File: src/rtl/bus_pkg.sv
// bus_pkg: shared widths and types for mem_arbiter; data width follows `XLEN (32 when not set).
`ifndef XLEN
`define XLEN 32
`endif
package bus_pkg;
    localparam int STRB = `XLEN / 8;
    typedef struct packed {
        logic [`XLEN-1:0] addr;
        logic [STRB-1:0]  wstrb;
        logic [`XLEN-1:0] wdata;
    } bus_req_t;
    typedef enum logic [1:0] {IDLE, RD_PEND, LOCKED} arb_state_e;
endpackage

File: src/rtl/mem_arbiter_rr_pick.sv
// rr_pick: one-hot grant to the first request at or after (ptr+1) mod NREQ.
module rr_pick #(
    parameter int NREQ = 2,
    localparam int IW = $clog2(NREQ)
) (
    input  logic [NREQ-1:0] req,
    input  logic [IW-1:0]   ptr,
    output logic [NREQ-1:0] gnt,
    output logic [IW-1:0]   idx
);
    always_comb begin
        int j;
        gnt = '0;
        idx = '0;
        // scan farthest to nearest so the nearest requester overwrites last
        for (int k = NREQ; k >= 1; k--) begin
            j = (int'(ptr) + k) % NREQ;
            if (req[IW'(j)]) begin
                gnt = '0;
                gnt[IW'(j)] = 1'b1;
                idx = IW'(j);
            end
        end
    end
endmodule

File: src/rtl/mem_arbiter.sv
// mem_arbiter: round-robin sharing of one single-port memory among NREQ masters.
// Define MEM_ARB_LOCK_EN to add req_lock, which keeps the grant on one owner for atomic sequences.
module mem_arbiter
    import bus_pkg::*;
#(
    parameter int XLEN = `XLEN,
    parameter int NREQ = 2,
    localparam int IW = $clog2(NREQ)
) (
    input  logic                 clk,
    input  logic                 resetn,
    input  logic [NREQ-1:0]      req,
`ifdef MEM_ARB_LOCK_EN
    input  logic [NREQ-1:0]      req_lock,
`endif
    input  logic [NREQ*XLEN-1:0] req_addr,
    input  logic [NREQ*STRB-1:0] req_wstrb,
    input  logic [NREQ*XLEN-1:0] req_wdata,
    output logic [NREQ-1:0]      gnt,
    output logic [NREQ-1:0]      rvalid,
    output logic [XLEN-1:0]      rdata,
    output logic                 mem_en,
    output logic [STRB-1:0]      mem_wstrb,
    output logic [XLEN-1:0]      mem_addr,
    output logic [XLEN-1:0]      mem_wdata,
    input  logic [XLEN-1:0]      mem_rdata
);
    arb_state_e      state, state_d;
    logic [IW-1:0]   ptr, ptr_d, win, owner, owner_d, pend_id;
    logic [NREQ-1:0] elig;
    logic            pend, rd_gnt, lock_d;
    bus_req_t        slot;

    // while locked only the owner is eligible; nothing is granted in reset
    assign elig = !resetn ? '0 : (state == LOCKED) ? req & (NREQ'(1) << owner) : req;

    rr_pick #(.NREQ(NREQ)) u_pick (
        .req(elig),
        .ptr(ptr),
        .gnt(gnt),
        .idx(win)
    );

    assign slot = '{addr:  req_addr[win*XLEN +: XLEN],
                    wstrb: req_wstrb[win*STRB +: STRB],
                    wdata: req_wdata[win*XLEN +: XLEN]};
    assign rd_gnt = mem_en && (slot.wstrb == '0);

`ifdef MEM_ARB_LOCK_EN
    assign lock_d = mem_en && req_lock[win];
`else
    assign lock_d = 1'b0;
`endif

    always_ff @(posedge clk or negedge resetn) begin
        if (!resetn) begin
            state   <= IDLE;
            ptr     <= IW'(NREQ - 1);
            owner   <= '0;
            pend    <= 1'b0;
            pend_id <= '0;
        end else begin
            state   <= state_d;
            ptr     <= ptr_d;
            owner   <= owner_d;
            pend    <= rd_gnt;
            pend_id <= win;
        end
    end

    // an owner grant without lock, or an idle owner cycle, leaves LOCKED
    always_comb begin
        state_d = lock_d ? LOCKED : rd_gnt ? RD_PEND : IDLE;
        ptr_d   = (mem_en && state != LOCKED) ? win : ptr;
        owner_d = lock_d ? win : owner;
    end

    always_comb begin
        mem_en    = |gnt;
        mem_addr  = mem_en ? slot.addr : '0;
        mem_wstrb = mem_en ? slot.wstrb : '0;
        mem_wdata = mem_en ? slot.wdata : '0;
        rvalid    = pend ? NREQ'(1) << pend_id : '0;
        rdata     = pend ? mem_rdata : '0;
    end
endmodule
File: config.mk
export PLATFORM = asap7
export DESIGN_NAME = mem_arbiter
export DESIGN_NICKNAME = d
export VERILOG_FILES = /design/src/rtl/bus_pkg.sv /design/src/rtl/mem_arbiter_rr_pick.sv /design/src/rtl/mem_arbiter.sv
export SDC_FILE = /design/constraint.sdc
export NUM_CORES = 1
export LEC_CHECK = 0
export BUFFER_PORTS_ARGS = -buffer_cell BUFx2_ASAP7_75t_R
export CAP_MARGIN = 5
export CORE_ASPECT_RATIO = 0.9
export CORE_MARGIN = 1
export CORE_UTILIZATION = 31
export CORNER = WC
export DETAILED_ROUTE_END_ITERATION = 16
export GPL_ROUTABILITY_DRIVEN = 1
export PLACE_DENSITY = 0.89
export SYNTH_ARGS = -nofsm -noshare
export SYNTH_HDL_FRONTEND = slang
export SYNTH_HIERARCHICAL = 1
export SYNTH_MINIMUM_KEEP_SIZE = 0
export SYNTH_SLANG_ARGS = --single-unit
File: constraint.sdc
# times in ps, capacitances in fF
create_clock -name clk -period 360 [get_ports clk]
set_clock_uncertainty 20 [all_clocks]
set_input_delay 36 -clock clk [delete_from_list [all_inputs] [get_ports clk]]
set_output_delay 36 -clock clk [all_outputs]
set_load 3 [all_outputs]
**Word-level counts from Yosys, hierarchy flattened**

Index checks and enable logic that the tools add are counted.

- Order comparisons: 4
- $add $sub $neg: 2
- Shift-type cells: 4
- Eq/ne operators: 1
- Mux-type cells: 19
- Reduce and logical (&&, ||, !) cells: 6

Operators with widths:

| cell | count |
|---|---|
| variable part select 64 x 7 -> 32 bit | 2 |
| 2-to-1 mux 32 bit | 3 |
| 2-to-1 mux 1 bit | 10 |
| variable part select 8 x 4 -> 4 bit | 1 |
| less-than comparator 1 x 3 -> 1 bit, second input constant | 2 |
| 2-to-1 mux 2 bit | 3 |
| logical AND 1 bit | 4 |
| zero test 4 bit | 1 |
| 2-to-1 mux 4 bit | 1 |
| adder 1 bit, second input constant | 2 |
| demux 1 bit (select 1 bit) | 2 |
| greater-or-equal comparator 1 bit, second input constant | 2 |
| inequality test 2 bit, second input constant | 1 |
| OR reduction 2 bit | 1 |
| << shifter 1 x 1 -> 2 bit, first input constant | 1 |

- Register bits: 5
- Logic and storage cells: 40
- Output and inout bits: 105
- Input port bits: 172

**Depth between registers and ports, before layout**

Gate-level depths: netlist of the first run.

- Depth after elaboration: 10
- Depth in mapped cells: 8
- Gate-level depth less buffers: 6

**Modules after synthesis**

Netlist of the first run, hierarchy kept.

Modules (own cells, without submodules):

| module | sequential area each (um^2) | area an instance (um^2) | cells an instance | instances |
|---|---|---|---|---|
| mem_arbiter | 1.137 | 25.092 | 279 | 1 |
| rr_pick | 0.000 | 0.408 | 5 | 1 |

**Worst setup path after synthesis of the first run**

OpenSTA, ideal clock, no wires.

- Path kind: reg-to-output
- Start: register ptr
- End: output port mem_wdata[22]
- Path buffers: 2
- Stages on the path, launching flop included: 7
- Path slack: -24.3 ps
- Required time: 304.0 ps
- Data arrival time: 328.3 ps
- Cell sequence: DFFASRHQNx1 -> INVx1 -> AND2x2 -> OR2x2 -> BUFx3 -> BUFx2 -> AND2x2

- Longest elaborated chain between the ends: 9
- Elaborated cells on any way between the ends: 19
- Those cells by class: 2 x add/sub; 4 x order compare; 1 x shift; 9 x mux; 3 x reduce/logical

Ends and longest elaborated chain:

| what | RTL line | source |
|---|---|---|
| start, declared | mem_arbiter.sv:29 | `logic [IW-1:0] ptr, ptr_d, win, owner, owner_d, pend_id;` |
| start signal, assigned | mem_arbiter.sv:58 | `ptr <= IW'(NREQ - 1);` |
| start signal, assigned | mem_arbiter.sv:64 | `ptr <= ptr_d;` |
| adder 1 bit | mem_arbiter_rr_pick.sv:17 | `j = (int'(ptr) + k) % NREQ;` |
| less-than comparator 1 x 3 -> 1 bit (implied by the code) / greater-or-equal comparator 1 bit (equally long branches) | mem_arbiter_rr_pick.sv:20 | `gnt[IW'(j)] = 1'b1;` |
| logical AND 1 bit (implied by the code) | mem_arbiter_rr_pick.sv:20 |  |
| 2-to-1 mux 1 bit (implied by the code) | mem_arbiter_rr_pick.sv:20 |  |
| demux 1 bit (select 1 bit) | mem_arbiter_rr_pick.sv:20 |  |
| 2-to-1 mux 2 bit | mem_arbiter_rr_pick.sv:18 | `if (req[IW'(j)]) begin` |
| 2-to-1 mux 2 bit * | mem_arbiter_rr_pick.sv:18 |  |
| via gnt[0] | mem_arbiter.sv:19 | `output logic [NREQ-1:0] gnt,` |
| OR reduction 2 bit * | mem_arbiter.sv:79 | `mem_en = \|gnt;` |
| via mem_en | mem_arbiter.sv:22 | `output logic mem_en,` |
| 2-to-1 mux 32 bit * | mem_arbiter.sv:82 | `mem_wdata = mem_en ? slot.wdata : '0;` |
| end, declared | mem_arbiter.sv:25 | `output logic [XLEN-1:0] mem_wdata,` |

The timed path passes the listed nets; every way through them passes the cells marked *.

**Worst setup path after layout of the first run**

- Start: register ptr
- End: output port mem_wstrb[3]

- Longest elaborated chain between the ends: 9
- Elaborated cells on any way between the ends: 19
- Those cells by class: 2 x add/sub; 4 x order compare; 1 x shift; 9 x mux; 3 x reduce/logical

Ends and longest elaborated chain:

| what | RTL line | source |
|---|---|---|
| adder 1 bit | mem_arbiter_rr_pick.sv:17 |  |
| less-than comparator 1 x 3 -> 1 bit (implied by the code) / greater-or-equal comparator 1 bit (equally long branches) | mem_arbiter_rr_pick.sv:20 |  |
| logical AND 1 bit (implied by the code) | mem_arbiter_rr_pick.sv:20 |  |
| 2-to-1 mux 1 bit (implied by the code) | mem_arbiter_rr_pick.sv:20 |  |
| demux 1 bit (select 1 bit) | mem_arbiter_rr_pick.sv:20 |  |
| 2-to-1 mux 2 bit (2 in a row) | mem_arbiter_rr_pick.sv:18 |  |
| OR reduction 2 bit | mem_arbiter.sv:79 |  |
| 2-to-1 mux 4 bit * | mem_arbiter.sv:81 | `mem_wstrb = mem_en ? slot.wstrb : '0;` |
| end, declared | mem_arbiter.sv:23 | `output logic [STRB-1:0] mem_wstrb,` |

Every way passes the cells marked *; elsewhere a longest branch is shown, timed or not.

==> results.yml, run 1 <==
grt:
  grt_first_pass_wirelength_mm: 1.95
  first_global_vias: 3851
  gr-total-overflow: 0
  grt_start_max_net_pins: 34
  grt_usage_pct: 12.6
cts:
  tritoncts: "done"
  cts-root-buf: "BUFx2"
  clk_path_buf_depth: 2
  clk_latency_ps: 49
  clk_pin_slew_worst_paths_ps: 14
  cts.sinks: 3
  h-tree-depth: 1
  cts-buffers-inserted: 3
sta:
  fmax_ghz: 2.23
  finalHoldViolCount: 0
  finalWorstSetupSlack_ps: -88.0
  post-route-min-period_ps: 448
  setup_viol: 71
  min_period_over_period_pct: 124
  drv_slew: 0
  tightestPinTransition_ps: 53.9
  max_slew_margin_pct: 83.1
  rsz0062_at_grt: "true"
worst_setup_path:
  critPathLaunch: "ptr$_DFFE_PN1P_"
  worstPathCellList: "INVx2, INVx2, AND2x4, BUFx12f, AND2x4, AO21x1, AND2x2, BUFx6f"
  cp_top_family: "simple AND/OR/NAND/NOR gates"
  reg2reg_depth: 8
  required_ps: 304
  crit_arrival_ps: 392
  crit_buf_inv: 4
  cpPeakStageDelay_ps: 96
  r2r_start: "ptr$_DFFE_PN1P_"
  crit_type: "reg2out"
  worstSetupStartpointType: "flop"
  cpMaxStageDelayCell: "DFFASRHQNx1"
  end_kind: "output port"
  worst-path-stages: 8
  cp_max_fo: 5
power_and_ir_drop:
  ir_drop_mv: 1.18
  p_leak_uw: 1.15
  swShare_pct: 35.9
  seq_power_share_pct: 3.4
  internal-power_uw: 113
  combPwrFrac_pct: 89.7
  p_switching_uw: 64.0
  p_per_area_nw_per_um2: 3010
  clockPowerShare_pct: 7.0
synthesis:
  ys_warn_count: 33
  syn-cell-area_sq_um: 25.4
  avgSynthCellArea_sq_um: 0.0898
  synth_cells: 283
cells_and_area:
  utilization_pct: 74.7
  fin_cells: 635
  n_fill_cell: 370
  layout_common_cells: "219 x BUFx2, 121 x AND2x2, 79 x BUFx6f"
  syn2layout_area_growth_pct: 134
  antenna_cells: 0
  layout-drive-gt1-share_pct: 85.5
  final_cell_area_sq_um: 59.4
  final_common_cell: "BUFx2"
  fin_nets: 746
placement:
  place_congestion: 0.590
  place_inst: 616
  placed_area_sq_um: 47.5
  port_buffers: 274
  dp_hpwl_mm: 1.00
floorplan:
  num_rows: 31
  die_area_sq_um: 122
  core_sq_um: 79.5
  die_w_microns: 11.5
  start_util_pct: 31.9
  pin_count: 277
  fp.dieH_microns: 10.6
detailed_routing:
  drt_iter0_markers: 43
  final_antenna_net_count: 0
  drt-total-wl_mm: 1.36
  wl_per_cell_microns: 2.15
  drc: 0
  dr.pass1.iters: 4
  vias_per_cell: 6.06
  vias: 3850
job:
  drv_cap: 0
run_status:
  violations: "setup timing"
  status: "finished, violations left"
worst_hold_path:
  holdCritPathClass: "in2async"
==> registers in the layout, indices dropped and copies added, names as in the netlist <==
name / flops
pend: 1
pend_id: 1
ptr: 1
==> timing repair <==
action                                  in CTS  in global routing
hold buffers                                 2                  0
resized for setup                          173                 62
hold endpoints to repair                     3                  0
endpoints found under the setup margin     104                104
pin swaps                                   21                 23
gates cloned                                12                  0
setup buffers                                1                  0
==> path summary, 6_finish.rpt <==
path / end / slack [ps]
worst max-delay path: mem_wstrb[3] / -88
worst min-delay path: pend_id$_DFF_PN0_ / 4
worst max register to register: pend$_DFF_PN0_ / -30
worst min register to register: ptr$_DFFE_PN1P_ / 119
max in group asynchronous: ptr$_DFFE_PN1P_ / 258
min in group clk: pend$_DFF_PN0_ / 17
==> per-stage QoR <==
step	TNS, ps	setup slack, ps	hold slack [ps]	power, uW
3_3_place_gp	-2223	-36.7	30.0	122
2_1_floorplan	-99.7	-2.40	-26.8	76.7
6_report	-5580	-88.0	4.43	179
4_1_cts	-5656	-86.6	2.50	168
3_5_place_dp	-2351	-39.6	30.6	123
5_1_grt	-6278	-97.1	2.56	184
==> per-layer routing <==
metal | GRT usage (%) | vias to the layer above | routed length [microns]
M4 | 7.06 | 130 | 230
M2 | 23.3 | 1848 | 411
M5 | 7.41 | 0 | 127
M3 | 24.3 | 404 | 594
M6 | 0 | 0 | 0
M1 | - | 1468 | -
M7 | 0 | - | 0
==> power groups by stage <==
stage	logic (uW)	clock network, uW	registers [uW]
finish	160	12.4	5.98
CTS	149	12.7	5.99
global route	165	13.2	6.01
detailed placement	117	0	6.06
global placement	116	0	6.06
floorplan	70.6	0	6.08
==> tightest hold or removal path: stages <==
cell,delay (ps)
BUFx2,21
BUFx2,24
BUFx2,28
==> cell type report <==
cell class	count	area (sq um)	share of cell area, %
multi-input combinational	249	25.1	42.3
sequential	3	1.14	1.92
timing repair buffer	308	30.5	51.4
tie	4	0.175	0.295
tap	62	1.81	3.04
inverter	5	0.321	0.540
clock buffer	4	0.292	0.491
Note: power is estimated with default switching activity, not from simulation.
==> run 2, diff against run 1 <==
- CORE_UTILIZATION: 31 -> 22
- PLACE_DENSITY: 0.89 -> 0.88
- SYNTH_HIERARCHICAL: 1 -> unset
- SYNTH_MINIMUM_KEEP_SIZE: 0 -> unset
==> run 2 against run 1 <==
The flow still finishes with violations (setup timing). Worst hold slack better by 1.3 ps. Global-route usage is 4.5 points lower. Critical path depth is 4 lower. Die area is 19% lower. Total power is 79% lower. Routed wire length is 47% lower. Synthesized cell count is 52% lower. Final cell count is 38% lower. Area after synthesis is 45% lower. Highest routed layer unchanged.
==> results.yml, run 2 <==
run_status:
  status: "finished, violations left"
  violations: "setup timing"
detailed_routing:
  vias_per_cell: 5.51
  drt-total-wl_microns: 718
  wl_per_cell_microns: 1.84
  final_antenna_net_count: 0
  drc: 0
  dr.pass1.iters: 4
  vias: 2153
  drt_iter0_markers: 70
power_and_ir_drop:
  seq_power_share_pct: 13.0
  p_leak_uw: 0.875
  p_total_uw: 37.2
  combPwrFrac_pct: 53.8
  clockPowerShare_pct: 33.2
  p_per_area_nw_per_um2: 1080
  internal-power_uw: 25.4
  ir_drop_mv: 0.443
  p_switching_uw: 10.9
  swShare_pct: 29.3
cells_and_area:
  syn2layout_area_growth_pct: 145
  layout-drive-gt1-share_pct: 94.1
  n_fill_cell: 319
  fin_cells: 391
  seqCellArea_sq_um: 1.14
  largest_registers: "pend x1, pend_id x1, ptr x1"
  multi_input_area_sq_um: 10.5
  utilization_pct: 56.2
  layout_common_cells: "149 x BUFx2, 61 x AND3x2, 59 x BUFx6f"
  antenna_cells: 0
  final_common_cell: "BUFx2"
  fin_nets: 510
worst_setup_path:
  cp_max_fo: 19
  cp_top_family: "buffers and inverters"
  cpMaxStageDelayCell: "DFFASRHQNx1"
  reg2reg_depth: 3
  crit_buf_inv: 3
  worst-path-stages: 4
  crit_arrival_ps: 313
  required_ps: 304
  cpPeakStageDelay_ps: 104
  worstPathCellList: "INVx3, BUFx6f, AND3x2, BUFx6f"
  end_kind: "output port"
  worstSetupStartpointType: "flop"
  cp_common_cell: "BUFx6f"
  crit_type: "reg2out"
synthesis:
  ys_ff_latch: 3
  seq_area_frac_synth_pct: 8.13
  avgSynthCellArea_sq_um: 0.104
  synth_ff_type: "DFFASRHQNx1"
  synth_top_cell_by_area: "AND3x2"
  synth-async-reset-ratio_pct: 100
  synth_cells: 135
  ys_warn_count: 1
  synth_most_common_cell: "AND3x2"
  synth.top_cell.area_share_pct: 44.5
  netlist_top_cells_count: "61 x AND3x2, 34 x AND2x2, 8 x AND3x1"
  syn-cell-area_sq_um: 14.0
  synth.distinct_cells: 15
  synth.area.top_cells: "AND3x2 45%, AND2x2 21%, DFFASRHQNx1 8.1%, BUFx6f 6.3%, AND3x1 5.0%"
grt:
  first_global_vias: 2210
  grt_start_max_net_pins: 72
  grt_usage_pct: 8.11
  grt_first_pass_wirelength_mm: 1.03
  gr-total-overflow: 0
sta:
  rsz0062_at_grt: "true"
  post-route-min-period_ps: 369
  fmax_ghz: 2.71
  finalWorstSetupSlack_ps: -8.92
  setup_viol: 64
  finalHoldViolCount: 0
  max_slew_margin_pct: 52.3
  tightestPinTransition_ps: 153
  whs_ps: 5.69
  min_period_over_period_pct: 102
  drv_slew: 0
cts:
  cts.sinks: 3
  clk_latency_ps: 49
  cts-buffers-inserted: 3
  h-tree-depth: 1
  tritoncts: "done"
  clk_pin_slew_worst_paths_ps: 14
  cts-root-buf: "BUFx2"
  clk_path_buf_depth: 2
floorplan:
  die_w_microns: 10.4
  num_rows: 27
  core_sq_um: 61.0
  fp.dieH_microns: 9.56
  die_area_sq_um: 99.5
  pin_count: 277
  start_util_pct: 22.9
placement:
  dp_hpwl_microns: 580
  place_inst: 382
  place_congestion: 0.559
  port_buffers: 206
worst_hold_path:
  holdCritPathClass: "in2reg"
  holdPathStages: 3
job:
  drv_cap: 0
-- run 2: worst paths after layout --
check / startpoint / end / slack, ps
worst max-delay path: ptr$_DFFE_PN1P_ / mem_wstrb[3] / -9
worst min-delay path: req_wstrb[3] / pend$_DFF_PN0_ / 6
worst max register to register: ptr$_DFFE_PN1P_ / pend$_DFF_PN0_ / 67
worst min register to register: ptr$_DFFE_PN1P_ / ptr$_DFFE_PN1P_ / 104
max in group asynchronous: resetn / ptr$_DFFE_PN1P_ / 275
min in group asynchronous: resetn / ptr$_DFFE_PN1P_ / 7
-- run 2: logic make-up (layout without fill, tap and decap cells) --
group                  after synthesis  in the layout  synth area share [%]
and+or+nand+nor                    109            109                  75.4
buffers and inverters               21            221                  15.8
DFF                                  3              3                  8.13
other                                2              4                 0.626
-- run 2: final cells by class --
class	instances	area share, %
Clock buffer	4	0.850
Inverter	2	0.340
Multi-Input combinational cell	109	30.7
Sequential cell	3	3.31
Tap cell	54	4.59
Tie cell	4	0.510
Timing Repair Buffer	215	59.7
-- run 2: power by group through the flow --
| stage | sequential [uW] | combinational, uW | clock [uW] |
|---|---|---|---|
| after floorplan | 4.91 | 6.29 | 0 |
| after global placement | 4.91 | 18.8 | 0 |
| after detailed placement | 4.92 | 19.1 | 0 |
| after CTS | 4.85 | 19.8 | 12.4 |
| after global routing | 4.85 | 20.9 | 13.3 |
| final | 4.84 | 20.0 | 12.4 |
-- run 2: repair_timing --
item | CTS | global route
pin swaps | 16 | 4
hold buffers | 3 | 0
cloned | 0 | 1
setup buffers | 1 | 0
setup endpoints to repair | 99 | 103
hold endpoints to repair | 4 | 0
gates resized for setup | 102 | 30
-- run 2: tightest hold or removal path: stages --
cell and delay [ps]:
BUFx2 21, NOR2x1 12, AND4x2 26
-- run 2: metrics by stage --
stage | setup WS, ps | area, sq um | TNS, ps
2_1_floorplan | 42.7 | 14.1 | 0
3_3_place_gp | 23.3 | 29.0 | 0
3_5_place_dp | 20.7 | 29.0 | 0
4_1_cts | -7.94 | 32.9 | -168
5_1_grt | -19.2 | 34.3 | -991
6_report | -8.92 | 34.3 | -259
-- run 2: metal layers --
layer  track usage, %  wire length (microns)  vias to the layer above
M5               5.97                     76                        0
M4               7.20                    138                       97
M7                  0                      0                        -
M1                  -                      -                      852
M3               15.3                    314                      238
M6                  0                      0                        0
M2               12.0                    190                      966
